$ cat src/rtl/cla_seq_adder_pkg.sv
// Shared types and constants for the nibble-serial carry-lookahead adder.
// Holds the sequencer state encoding and the slice width.
package cla_pkg;

    localparam int NIBBLE_W = 4;

    typedef enum logic [1:0] {
        IDLE = 2'd0,
        RUN  = 2'd1,
        DONE = 2'd2
    } state_e;

endpackage

$ cat src/rtl/cla_seq_adder_if.sv
// Operand/result handshake bundle for cla_seq_adder.
// Optional ovf signal is present only when CLA_SEQ_OVF_EN is defined.
interface cla_seq_adder_if #(
    parameter int WIDTH = 16
);
    logic             in_valid;
    logic             in_ready;
    logic [WIDTH-1:0] a;
    logic [WIDTH-1:0] b;
    logic             cin;
    logic             out_valid;
    logic             out_ready;
    logic [WIDTH-1:0] sum;
    logic             cout;
    logic             busy;
`ifdef CLA_SEQ_OVF_EN
    logic             ovf;

    modport master (
        output in_valid, a, b, cin, out_ready,
        input  in_ready, out_valid, sum, cout, busy, ovf
    );

    modport slave (
        input  in_valid, a, b, cin, out_ready,
        output in_ready, out_valid, sum, cout, busy, ovf
    );
`else
    modport master (
        output in_valid, a, b, cin, out_ready,
        input  in_ready, out_valid, sum, cout, busy
    );

    modport slave (
        input  in_valid, a, b, cin, out_ready,
        output in_ready, out_valid, sum, cout, busy
    );
`endif
endinterface

$ cat src/rtl/cla_seq_adder_cla4_slice.sv
// Combinational 4-bit carry-lookahead adder slice.
// Exposes the carry into bit 3 so the caller can derive signed overflow.
module cla4_slice
    import cla_pkg::*;
(
    input  logic [NIBBLE_W-1:0] a_i,
    input  logic [NIBBLE_W-1:0] b_i,
    input  logic                cin_i,
    output logic [NIBBLE_W-1:0] s_o,
    output logic                cout_o,
    output logic                c3_o
);
    logic [NIBBLE_W-1:0] g;
    logic [NIBBLE_W-1:0] p;
    logic                c1;
    logic                c2;
    logic                c3;
    logic                c4;

    // Lookahead carries expanded from generate/propagate terms.
    always_comb begin
        g  = a_i & b_i;
        p  = a_i ^ b_i;
        c1 = g[0] | (p[0] & cin_i);
        c2 = g[1] | (p[1] & g[0]) | (p[1] & p[0] & cin_i);
        c3 = g[2] | (p[2] & g[1]) | (p[2] & p[1] & g[0])
           | (p[2] & p[1] & p[0] & cin_i);
        c4 = g[3] | (p[3] & g[2]) | (p[3] & p[2] & g[1])
           | (p[3] & p[2] & p[1] & g[0])
           | (p[3] & p[2] & p[1] & p[0] & cin_i);
        s_o    = p ^ {c3, c2, c1, cin_i};
        cout_o = c4;
        c3_o   = c3;
    end

endmodule

$ cat src/rtl/cla_seq_adder.sv
// Nibble-serial adder: one shared 4-bit CLA slice, LSB nibble first.
// Define CLA_SEQ_OVF_EN to add the registered two's-complement ovf output.
module cla_seq_adder
    import cla_pkg::*;
#(
    parameter int WIDTH = 16
) (
    input  logic            clk,
    input  logic            rst_n,
    cla_seq_adder_if.slave  bus
);
    localparam int NIBBLES = WIDTH / NIBBLE_W;
    localparam int IDX_W   = (NIBBLES > 1) ? $clog2(NIBBLES) : 1;
    localparam logic [IDX_W-1:0] LAST = IDX_W'(NIBBLES - 1);

    if ((WIDTH < NIBBLE_W) || ((WIDTH % NIBBLE_W) != 0)) begin : g_bad_width
        $error("cla_seq_adder: WIDTH must be a multiple of 4 and >= 4");
    end

    state_e             state_q, state_d;
    logic [IDX_W-1:0]   idx_q, idx_d;
    logic               carry_q, carry_d;
    logic [WIDTH-1:0]   a_q, a_d;
    logic [WIDTH-1:0]   b_q, b_d;
    logic [WIDTH-1:0]   sum_q, sum_d;
    logic               cout_q, cout_d;
`ifdef CLA_SEQ_OVF_EN
    logic               ovf_q, ovf_d;
`endif

    logic [NIBBLE_W-1:0] a_nib;
    logic [NIBBLE_W-1:0] b_nib;
    logic [NIBBLE_W-1:0] s_nib;
    logic                s_cout;
    logic                s_c3;

    // Select the operand nibbles addressed by the current index.
    always_comb begin
        a_nib = a_q[idx_q*NIBBLE_W +: NIBBLE_W];
        b_nib = b_q[idx_q*NIBBLE_W +: NIBBLE_W];
    end

    cla4_slice u_slice (
        .a_i    (a_nib),
        .b_i    (b_nib),
        .cin_i  (carry_q),
        .s_o    (s_nib),
        .cout_o (s_cout),
        .c3_o   (s_c3)
    );

`ifndef CLA_SEQ_OVF_EN
    logic unused_c3;
    assign unused_c3 = s_c3;
`endif

    // Next-state and datapath update for the accept/run/drain sequence.
    always_comb begin
        state_d = state_q;
        idx_d   = idx_q;
        carry_d = carry_q;
        a_d     = a_q;
        b_d     = b_q;
        sum_d   = sum_q;
        cout_d  = cout_q;
`ifdef CLA_SEQ_OVF_EN
        ovf_d   = ovf_q;
`endif
        unique case (state_q)
            IDLE: begin
                if (bus.in_valid) begin
                    a_d     = bus.a;
                    b_d     = bus.b;
                    carry_d = bus.cin;
                    idx_d   = '0;
                    sum_d   = '0;
`ifdef CLA_SEQ_OVF_EN
                    ovf_d   = 1'b0;
`endif
                    state_d = RUN;
                end
            end
            RUN: begin
                sum_d[idx_q*NIBBLE_W +: NIBBLE_W] = s_nib;
                carry_d = s_cout;
                idx_d   = idx_q + 1'b1;
                if (idx_q == LAST) begin
                    cout_d  = s_cout;
`ifdef CLA_SEQ_OVF_EN
                    ovf_d   = s_c3 ^ s_cout;
`endif
                    state_d = DONE;
                end
            end
            DONE: begin
                if (bus.out_ready) begin
                    state_d = IDLE;
                end
            end
            default: begin
                state_d = IDLE;
            end
        endcase
    end

    // State and datapath registers, cleared asynchronously.
    always_ff @(posedge clk or negedge rst_n) begin
        if (!rst_n) begin
            state_q <= IDLE;
            idx_q   <= '0;
            carry_q <= 1'b0;
            a_q     <= '0;
            b_q     <= '0;
            sum_q   <= '0;
            cout_q  <= 1'b0;
`ifdef CLA_SEQ_OVF_EN
            ovf_q   <= 1'b0;
`endif
        end else begin
            state_q <= state_d;
            idx_q   <= idx_d;
            carry_q <= carry_d;
            a_q     <= a_d;
            b_q     <= b_d;
            sum_q   <= sum_d;
            cout_q  <= cout_d;
`ifdef CLA_SEQ_OVF_EN
            ovf_q   <= ovf_d;
`endif
        end
    end

    assign bus.in_ready  = (state_q == IDLE);
    assign bus.out_valid = (state_q == DONE);
    assign bus.busy      = (state_q != IDLE);
    assign bus.sum       = sum_q;
    assign bus.cout      = cout_q;
`ifdef CLA_SEQ_OVF_EN
    assign bus.ovf       = ovf_q;
`endif

endmodule

$ cat src/flat_wrapper.sv
// flat-port wrapper written by rule: the top's interface ports become plain ports
module cla_seq_adder_flat import cla_pkg::*;
#(
    parameter int WIDTH = 16
)
  (clk, rst_n, bus_in_valid, bus_a, bus_b, bus_cin, bus_out_ready, bus_in_ready, bus_out_valid, bus_sum, bus_cout, bus_busy);
  cla_seq_adder_if #(.WIDTH(WIDTH)) bus_i ();
  input  logic clk;
  input  logic rst_n;
  input wire logic [$bits(bus_i.in_valid)-1:0] bus_in_valid;
  input wire logic [$bits(bus_i.a)-1:0] bus_a;
  input wire logic [$bits(bus_i.b)-1:0] bus_b;
  input wire logic [$bits(bus_i.cin)-1:0] bus_cin;
  input wire logic [$bits(bus_i.out_ready)-1:0] bus_out_ready;
  output wire logic [$bits(bus_i.in_ready)-1:0] bus_in_ready;
  output wire logic [$bits(bus_i.out_valid)-1:0] bus_out_valid;
  output wire logic [$bits(bus_i.sum)-1:0] bus_sum;
  output wire logic [$bits(bus_i.cout)-1:0] bus_cout;
  output wire logic [$bits(bus_i.busy)-1:0] bus_busy;
  assign bus_i.in_valid = bus_in_valid;
  assign bus_i.a = bus_a;
  assign bus_i.b = bus_b;
  assign bus_i.cin = bus_cin;
  assign bus_i.out_ready = bus_out_ready;
  assign bus_in_ready = bus_i.in_ready;
  assign bus_out_valid = bus_i.out_valid;
  assign bus_sum = bus_i.sum;
  assign bus_cout = bus_i.cout;
  assign bus_busy = bus_i.busy;
  cla_seq_adder #(.WIDTH(WIDTH)) u_core (.clk(clk), .rst_n(rst_n), .bus(bus_i));
endmodule
$ cat config.mk
export PLATFORM = asap7
export DESIGN_NAME = cla_seq_adder_flat
export DESIGN_NICKNAME = d
export VERILOG_FILES = /design/src/rtl/cla_seq_adder_pkg.sv /design/src/rtl/cla_seq_adder_if.sv /design/src/rtl/cla_seq_adder_cla4_slice.sv /design/src/rtl/cla_seq_adder.sv /design/src/flat_wrapper.sv
export SDC_FILE = /design/constraint.sdc
export NUM_CORES = 1
export LEC_CHECK = 0
export ABC_CLOCK_PERIOD_IN_PS = 350
export BUFFER_PORTS_ARGS = -buffer_cell BUFx4_ASAP7_75t_R
export CAP_MARGIN = 20
export CORE_MARGIN = 1
export CORE_UTILIZATION = 45
export CORNER = BC
export CTS_CLUSTER_SIZE = 25
export DETAILED_ROUTE_END_ITERATION = 8
export PLACE_DENSITY = 0.68
export SKIP_CTS_REPAIR_TIMING = 1
export SYNTH_ARGS = -nofsm -noshare
export SYNTH_HDL_FRONTEND = slang
export SYNTH_HIERARCHICAL = 1
export SYNTH_MINIMUM_KEEP_SIZE = 0
export SYNTH_SLANG_ARGS = --single-unit
$ cat constraint.sdc
# times in ps, capacitances in fF
create_clock -name clk -period 350 [get_ports clk]
set_input_delay 17.5 -clock clk [delete_from_list [all_inputs] [get_ports clk]]
set_output_delay 17.5 -clock clk [all_outputs]
set_load 2 [all_outputs]
==> results of run 1 <==
-- cells by family after synthesis --
group,Yosys count,share of synthesized area (%)
compound gates,84,22.6
simple gates,65,14.6
flops,54,49.7
buf+inv,53,8.68
fa+ha+maj,6,2.27
xor+xnor,5,1.98
other cells,1,0.106
-- final cells by class --
class | instances | area [sq um]
multi-input cells | 160 | 17.1
well taps | 70 | 2.04
flip-flops and latches | 54 | 20.5
clock buffers | 7 | 0.773
fillers | 493 | 35.3
clock inverters | 1 | 0.0875
tie cells | 54 | 2.36
inverters | 38 | 1.69
repair buffers | 114 | 10.0
-- layer usage --
metal | vias to the layer above | GRT usage (%) | share of wire [%]
M1 | 1136 | - | -
M7 | - | 0 | 0
M4 | 31 | 2.62 | 8.3
M2 | 1562 | 15.4 | 40
M5 | 0 | 2.06 | 3.7
M3 | 123 | 12.6 | 48
M6 | 0 | 0 | 0
-- power groups by stage --
stage	clock [mW]	combinational [mW]	sequential [mW]
5_1_grt	0.135	0.940	0.463
3_5_place_dp	0	0.885	0.464
4_1_cts	0.129	0.887	0.457
2_1_floorplan	0	0.788	0.449
6_report	0.128	0.901	0.456
3_3_place_gp	0	0.876	0.464
-- worst max path at each step --
stage                                     endpoint  slack [ps]  cells after the start
floorplan           u_core/bus.sum[15]$_DFFE_PN0P_          92                     10
global placement    u_core/bus.sum[11]$_DFFE_PN0P_          66                     10
detailed placement   u_core/bus.sum[9]$_DFFE_PN0P_          59                      7
CTS                  u_core/bus.sum[9]$_DFFE_PN0P_          54                      7
global route         u_core/bus.sum[9]$_DFFE_PN0P_          41                      7
finish               u_core/bus.sum[9]$_DFFE_PN0P_          52                      7
-- synthesized netlist by cell type (7+ instances only) --
library cell | n | area (sq um)
OA211x2 | 8 | 0.933
NOR2x1 | 34 | 2.97
DFFASRHQNx1 | 54 | 20.5
INVx1 | 36 | 1.57
OAI21x1 | 8 | 0.933
NAND2x1 | 9 | 0.787
BUFx6f | 7 | 1.02
AO21x2 | 22 | 2.25
OR2x2 | 9 | 0.787
AO21x1 | 23 | 2.01
AO22x2 | 16 | 2.33
-- state kept, by name, summed over array words and instances, names as in the netlist --
signal,count
u_core/state_q,2
u_core/bus.sum,16
u_core/a_q,16
u_core/idx_q,2
u_core/b_q,16
u_core/bus.cout,1
u_core/carry_q,1
-- worst max-delay path, delay by kind of cell (launching register included) --
family	cells	cell delay, ps
compound gates	3	57
fa+ha+maj	2	96
buf+inv	2	69
flops	1	58
-- through the flow --
stage          utilization [%]  cells
3_3_place_gp              55.3    435
3_5_place_dp              55.3    435
2_1_floorplan                -    321
5_1_grt                   60.7    498
6_report                  60.7    498
4_1_cts                   56.3    443
==> impl_metrics.py, run 1 <==
metrics = {
    "run_status": {
        "outcome": "finished clean",
    },
    "timing": {
        "finalSetupViolations": 0,
        "worst_slew_pin_slew_ps": 193,
        "clock.fmax_mhz": 3360,
        "finalCriticalPeriod_ps": 298,
        "slew_headroom_pct": 39.8,
        "hold_ws_ps": 2.02,
        "slew_violations": 0,
        "post-route-period-util_pct": 85.1,
        "hold_violations": 0,
        "fin_setup_tns_ps": 0,
        "rsz0062_at_grt": "false",
        "fin_ws_ps": 52.3,
        "fin_skew_ps": 5.79,
    },
    "synthesis": {
        "synth-seq-cells": 54,
        "yosysWarnings": 34,
        "synth-main-ff-cell": "DFFASRHQNx1",
        "avgSynthCellArea_sq_um": 0.154,
        "synth_area_sq_um": 41.2,
        "ys_types": 32,
        "synth_seq_area_share_pct": 49.7,
        "synthCells": 268,
        "async_flop_share_pct": 100,
    },
    "floorplan": {
        "dieHeight_um": 11.6,
        "dieArea_sq_um": 134,
        "pin_count": 57,
        "die_w_um": 11.6,
        "initial_core_util_pct": 45.8,
        "coreArea_sq_um": 89.8,
        "rows": 35,
    },
    "setup_path": {
        "crit_path_start_kind": "flip-flop",
        "required_ps": 381,
        "timing.critical_path.mode_cell": "FAx1",
        "cp.arrival_ps": 328,
        "rr_worst_depth": 7,
        "criticalPathCategory": "reg2reg",
        "crit_slowest_cell": "FAx1",
        "cp_max_fo": 25,
        "r2r_slack_ps": 52,
        "rr_endpoint": "u_core/bus.sum[9]$_DFFE_PN0P_",
        "end_kind": "flip-flop",
        "r2r-start": "u_core/idx_q[1]$_DFFE_PN0P_",
        "cp-startpoint": "u_core/idx_q[1]$_DFFE_PN0P_",
        "max_stage_delay_ps": 66,
        "crit_chain": "BUFx3 -> INVx2 -> OAI21x1 -> AO21x1 -> FAx1 -> FAx1 -> AO22x2",
    },
    "drt": {
        "vias": 2852,
        "postRouteAntennaNets": 0,
        "m3_length_um": 345,
        "wl_um": 725,
        "wl_m4_um": 60,
        "drc": 0,
        "drtIter0Drc": 79,
        "drt-m2-wl_um": 292,
        "drt-vias-per-instance": 5.73,
        "drtPass1Iterations": 3,
        "wl_per_cell_um": 1.46,
    },
    "finish": {
        "n_antenna_cell": 0,
        "layout_commonest_cell": "BUFx2",
        "nets": 466,
        "mostFrequentLayoutCells": "BUFx2, BUFx4, DFFASRHQNx1, TIEHIx1, INVx1",
        "drive_gt1_share_pct": 46.5,
        "final_area_sq_um": 54.6,
        "syn_to_final_growth_pct": 32.6,
    },
    "power_and_ir_drop": {
        "pwr-share-seq_pct": 30.7,
        "power_switching_share_pct": 38.8,
        "power.switching_mw": 0.575,
        "p_leak_nw": 26.1,
        "pwr-share-comb_pct": 60.7,
        "p_int_mw": 0.909,
        "clkPwrFrac_pct": 8.6,
        "total_power_mw": 1.48,
        "power.density_nw_per_um2": 27200,
        "irDropWorstVdd_uv": 8280,
    },
    "place": {
        "pre_cts_slack_ps": 58.9,
        "portBuffers": 56,
        "gp_congestion": 0.526,
        "dp_hpwl_um": 521,
        "postPlaceCellArea_sq_um": 49.7,
    },
    "clocking": {
        "clk_latency_ps": 45,
        "root_buffer": "BUFx2",
        "cts.sink_count": 54,
        "clockBufferDepth": 2,
        "cts_tree": "built",
        "cts_buffers": 5,
        "h-tree-depth": 2,
        "clk_pin_slew_ps": 34,
    },
    "grt": {
        "overflow": 0,
        "track_usage_pct": 6.63,
        "grt_pass1_vias": 2557,
        "grt_pass1_wl_mm": 1.18,
        "grt_max_degree": 69,
    },
    "flow_run": {
        "max-cap-violations": 0,
    },
    "hold_path": {
        "min_path_type": "in2async",
    },
}
Power figures use the tool's default switching activity.
==> inputs of run 2 (changes only) <==
- CORE_MARGIN: 1 -> unset
- CORE_UTILIZATION: 45 -> 56
- PLACE_DENSITY: 0.68 -> 0.81
==> run 2 against run 1 <==
Against the previous run:
- non-clock buffer count down 15
- worst setup slack better by 11 ps
- critical path depth is the same
- die area decreased by 16%
- sequential share of layout area is 1.1 points higher
- flip-flop and latch count stayed put
- global-route usage rose by 1.3 points
- via count fell by 0.39%
- utilization rose by 14 points
- combinational power is 0.8% lower
- clock skew shrank 1.2 ps
- first-iteration DRC count is 41% higher
==> impl_metrics.py, run 2 (synthesis results as in run 1) <==
metrics = {
    "drt": {
        "drtIter0Drc": 111,
        "wl_per_cell_um": 1.52,
        "drc": 0,
        "drt-vias-per-instance": 5.99,
        "postRouteAntennaNets": 0,
        "wl_um": 720,
        "vias": 2841,
        "drtPass1Iterations": 3,
    },
    "floorplan": {
        "coreArea_sq_um": 71.4,
        "initial_core_util_pct": 57.6,
        "pin_count": 57,
        "die_w_um": 10.6,
        "dieArea_sq_um": 112,
        "dieHeight_um": 10.6,
        "rows": 31,
    },
    "place": {
        "postPlaceCellArea_sq_um": 49.5,
        "portBuffers": 56,
        "dpl.cell_count": 427,
        "gp_congestion": 0.552,
        "pre_cts_slack_ps": 68.0,
        "dp_hpwl_um": 523,
    },
    "timing": {
        "finalCriticalPeriod_ps": 287,
        "rsz0062_at_grt": "false",
        "finalSetupViolations": 0,
        "fin_setup_tns_ps": 0,
        "post-route-period-util_pct": 82.0,
        "slew_violations": 0,
        "slew_headroom_pct": 68.6,
        "fin_ws_ps": 63.1,
        "clock.fmax_mhz": 3490,
        "hold_ws_ps": 2.56,
        "hold_violations": 0,
        "fin_skew_ps": 4.59,
        "worst_slew_pin_slew_ps": 101,
    },
    "grt": {
        "grt_max_degree": 55,
        "track_usage_pct": 7.94,
        "grt_pass1_wl_mm": 1.16,
        "grt_pass1_vias": 2503,
        "overflow": 0,
    },
    "setup_path": {
        "cp.arrival_ps": 316,
        "criticalPathCategory": "reg2reg",
        "end_kind": "flip-flop",
        "required_ps": 379,
        "cp_max_fo": 14,
        "cp-startpoint": "u_core/idx_q[0]$_DFFE_PN0P_",
        "crit_path_start_kind": "flip-flop",
        "r2r-start": "u_core/idx_q[0]$_DFFE_PN0P_",
    },
    "clocking": {
        "clk_latency_ps": 43,
        "cts_tree": "built",
        "cts_buffers": 5,
        "cts.sink_count": 54,
        "clockBufferDepth": 2,
        "h-tree-depth": 2,
        "root_buffer": "BUFx2",
        "clk_pin_slew_ps": 35,
    },
    "finish": {
        "layout_commonest_cell": "BUFx4",
        "mostFrequentLayoutCells": "BUFx4, DFFASRHQNx1, TIEHIx1, BUFx2, INVx1",
        "final_area_sq_um": 53.0,
        "drive_gt1_share_pct": 44.4,
        "final_cells": 474,
        "n_antenna_cell": 0,
        "syn_to_final_growth_pct": 28.9,
        "finish.utilization_pct": 74.3,
        "nets": 451,
    },
    "flow_run": {
        "max-cap-violations": 0,
    },
    "hold_path": {
        "min_path_type": "in2reg",
        "worstHoldStart": "bus_a[15]",
    },
    "power_and_ir_drop": {
        "total_power_mw": 1.46,
        "p_leak_nw": 25.3,
        "power.density_nw_per_um2": 27500,
        "irDropWorstVdd_uv": 7030,
    },
    "run_status": {
        "outcome": "finished clean",
    },
}
[run 2: layout make-up]
class                           instances  area [sq um]
Inverter                               38          1.69
Tie cell                               54          2.36
Tap cell                               62          1.81
Fill cell                             380          18.4
Clock inverter                          1        0.0729
Timing Repair Buffer                   99          9.01
Multi-Input combinational cell        160          17.1
Sequential cell                        54          20.5
Clock buffer                            6         0.539
[run 2: worst paths after layout]
kind | endpoint | slack (ps) | cells after the start
max in group asynchronous | u_core/state_q[0]$_DFFE_PN0P_ | 292 | 4
min in group asynchronous | u_core/b_q[2]$_DFFE_PN0P_ | 3 | 3
setup reg to reg | u_core/bus.sum[5]$_DFFE_PN0P_ | 63 | 7
hold reg to reg | u_core/bus.sum[6]$_DFFE_PN0P_ | 47 | 2
setup / recovery | u_core/bus.sum[5]$_DFFE_PN0P_ | 63 | 7
hold / removal | u_core/a_q[15]$_DFFE_PN0P_ | 3 | 3
[run 2: worst max-delay path, stage by stage (launching register included)]
cell and delay (ps):
DFFASRHQNx1 44, BUFx3 23, INVx1 25, OA211x2 37
AO21x1 24, FAx1 30, FAx1 65, AO22x2 24
[run 2: power breakdown]
part           total (mW)  internal, mW  switching [mW]
Combinational       0.894         0.475           0.419
Clock               0.104        0.0342          0.0697
Sequential          0.459         0.375          0.0834
Total                1.46         0.885           0.572
[run 2: layer usage]
layer	vias to the layer above	wire length [um]	GRT usage, %
M7	-	0	0
M6	0	0	0
M5	0	27	2.20
M4	29	69	3.25
M3	164	352	15.2
M2	1543	270	18.4
M1	1105	-	-
==> inputs of run 3 (changes only) <==
- ABC_CLOCK_PERIOD_IN_PS: 350 -> 260
- CORE_UTILIZATION: 56 -> 51
- PLACE_DENSITY: 0.81 -> 0.78
- clock period: 350 -> 260 ps (I/O delays scaled with it)
==> run 3 against run 2 <==
Against the previous run:
- sequential power grew 32%
- flip-flop and latch count is the same
- clock power grew 63%
- die area grew 7.9%
- global-route usage shrank 0.59 points
- non-clock buffer count grew 40
- hold slack gained 1.8 ps
- critical endpoint unchanged
- highest routed layer unchanged
==> impl_metrics.py, run 3 (synthesis results as in run 1) <==
metrics = {
    "setup_path": {
        "cp_max_fo": 7,
        "required_ps": 289,
        "r2r-start": "u_core/idx_q[1]$_DFFE_PN0P_",
        "r2r_slack_ps": 9,
        "rr_endpoint": "u_core/bus.sum[5]$_DFFE_PN0P_",
        "max_stage_delay_ps": 56,
        "rr_worst_depth": 9,
        "cp.arrival_ps": 280,
        "criticalPathCategory": "reg2reg",
        "end_kind": "flip-flop",
        "crit_path_start_kind": "flip-flop",
        "crit_chain": "BUFx6f -> NAND2x1 -> OA211x2 -> AO21x2 -> FAx1 -> BUFx3 -> FAx1 -> BUFx3 -> AO22x2",
        "crit_slowest_cell": "DFFASRHQNx1",
    },
    "grt": {
        "grt_max_degree": 55,
        "track_usage_pct": 7.35,
        "grt_pass1_wl_mm": 1.18,
        "grt_pass1_vias": 2552,
        "overflow": 0,
    },
    "place": {
        "portBuffers": 56,
        "gp_congestion": 0.539,
        "dp_hpwl_um": 536,
        "dpl.cell_count": 436,
        "pre_cts_slack_ps": 7.06,
    },
    "clocking": {
        "cts_buffers": 5,
        "cts_tree": "built",
        "clockBufferDepth": 2,
        "clk_latency_ps": 43,
        "h-tree-depth": 2,
        "clk_pin_slew_ps": 33,
        "root_buffer": "BUFx2",
        "cts.sink_count": 54,
    },
    "flow_run": {
        "max-cap-violations": 0,
    },
    "timing": {
        "slew_headroom_pct": 60.4,
        "slew_violations": 0,
        "fin_ws_ps": 9.16,
        "clock.fmax_mhz": 3990,
        "fin_skew_ps": 5.27,
        "fin_setup_tns_ps": 0,
        "finalSetupViolations": 0,
        "worst_slew_pin_slew_ps": 127,
        "finalCriticalPeriod_ps": 251,
        "post-route-period-util_pct": 96.5,
        "rsz0062_at_grt": "false",
        "hold_violations": 0,
    },
    "power_and_ir_drop": {
        "total_power_mw": 2.08,
        "power.density_nw_per_um2": 36900,
        "irDropWorstVdd_uv": 10300,
        "p_leak_nw": 27.5,
    },
    "run_status": {
        "outcome": "finished clean",
    },
    "floorplan": {
        "rows": 32,
        "initial_core_util_pct": 53.5,
        "pin_count": 57,
        "dieHeight_um": 11.0,
        "dieArea_sq_um": 121,
        "die_w_um": 11.0,
        "coreArea_sq_um": 77.0,
    },
    "finish": {
        "final_cells": 517,
        "mostFrequentLayoutCells": "BUFx2, BUFx4, DFFASRHQNx1, TIEHIx1, INVx1",
        "layout_commonest_cell": "BUFx2",
        "final.fill_count": 415,
        "drive_gt1_share_pct": 49.9,
        "finish.utilization_pct": 73.2,
        "n_antenna_cell": 0,
        "nets": 491,
        "syn_to_final_growth_pct": 36.9,
    },
    "drt": {
        "postRouteAntennaNets": 0,
        "wl_per_cell_um": 1.52,
        "drc": 0,
        "wl_um": 785,
        "drt-vias-per-instance": 5.96,
        "vias": 3081,
        "drtIter0Drc": 92,
        "drtPass1Iterations": 3,
    },
    "hold_path": {
        "min_path_type": "in2reg",
        "hold_end": "u_core/state_q[0]$_DFFE_PN0P_",
        "holdPathStages": 4,
        "worstHoldStart": "bus_in_valid",
    },
}
-- run 3: cell type report --
cell class                 instances  area, sq um  area share (%)
inverter                          38         1.71            3.03
timing repair buffer             139         12.0            21.3
tap                               64         1.87            3.31
multi-input combinational        160         17.1            30.4
sequential                        54         20.5            36.3
tie                               54         2.36            4.19
clock buffer                       8        0.846            1.50
-- run 3: how the worst max path moves through the flow --
stage                                            from                             end  depth (start not counted)
after global placement    u_core/idx_q[1]$_DFFE_PN0P_      u_core/carry_q$_DFFE_PN0P_                         10
after CTS                 u_core/idx_q[1]$_DFFE_PN0P_      u_core/carry_q$_DFFE_PN0P_                         10
final                     u_core/idx_q[1]$_DFFE_PN0P_   u_core/bus.sum[5]$_DFFE_PN0P_                          9
after detailed placement  u_core/idx_q[1]$_DFFE_PN0P_      u_core/carry_q$_DFFE_PN0P_                         10
after floorplan           u_core/idx_q[0]$_DFFE_PN0P_  u_core/bus.sum[15]$_DFFE_PN0P_                         10
after global routing      u_core/idx_q[1]$_DFFE_PN0P_      u_core/carry_q$_DFFE_PN0P_                         10
-- run 3: per-stage QoR --
| step | hold slack (ps) | cell area [sq um] |
|---|---|---|
| after floorplan | -3.90 | 43.5 |
| after global placement | 33.3 | 50.1 |
| after detailed placement | 32.6 | 50.1 |
| after CTS | -18.2 | 51.0 |
| after global routing | 3.01 | 56.4 |
| final | 4.38 | 56.4 |
-- run 3: layer usage --
metal	GRT usage, %	wire length [um]	vias to the layer above	share of wire (%)
M1	-	-	1186	-
M2	16.5	282	1712	36
M3	14.3	403	155	51
M4	3.07	72	28	9.2
M5	2.37	27	0	3.4
M6	0	0	0	0
M7	0	0	-	0
-- run 3: critical path, delay by kind of cell, from the launching register on --
kind,cells,cell delay [ps]
and+or+nand+nor,1,7
DFF,1,56
buffers and inverters,3,59
adders and majority gates,2,51
AOI/OAI and AO/OA,3,64
-- run 3: power by group --
group / total (mW) / internal (mW) / switching (mW)
sequential: 0.607 / 0.505 / 0.102
combinational: 1.30 / 0.701 / 0.599
clock: 0.170 / 0.0748 / 0.0953
total: 2.08 / 1.28 / 0.796
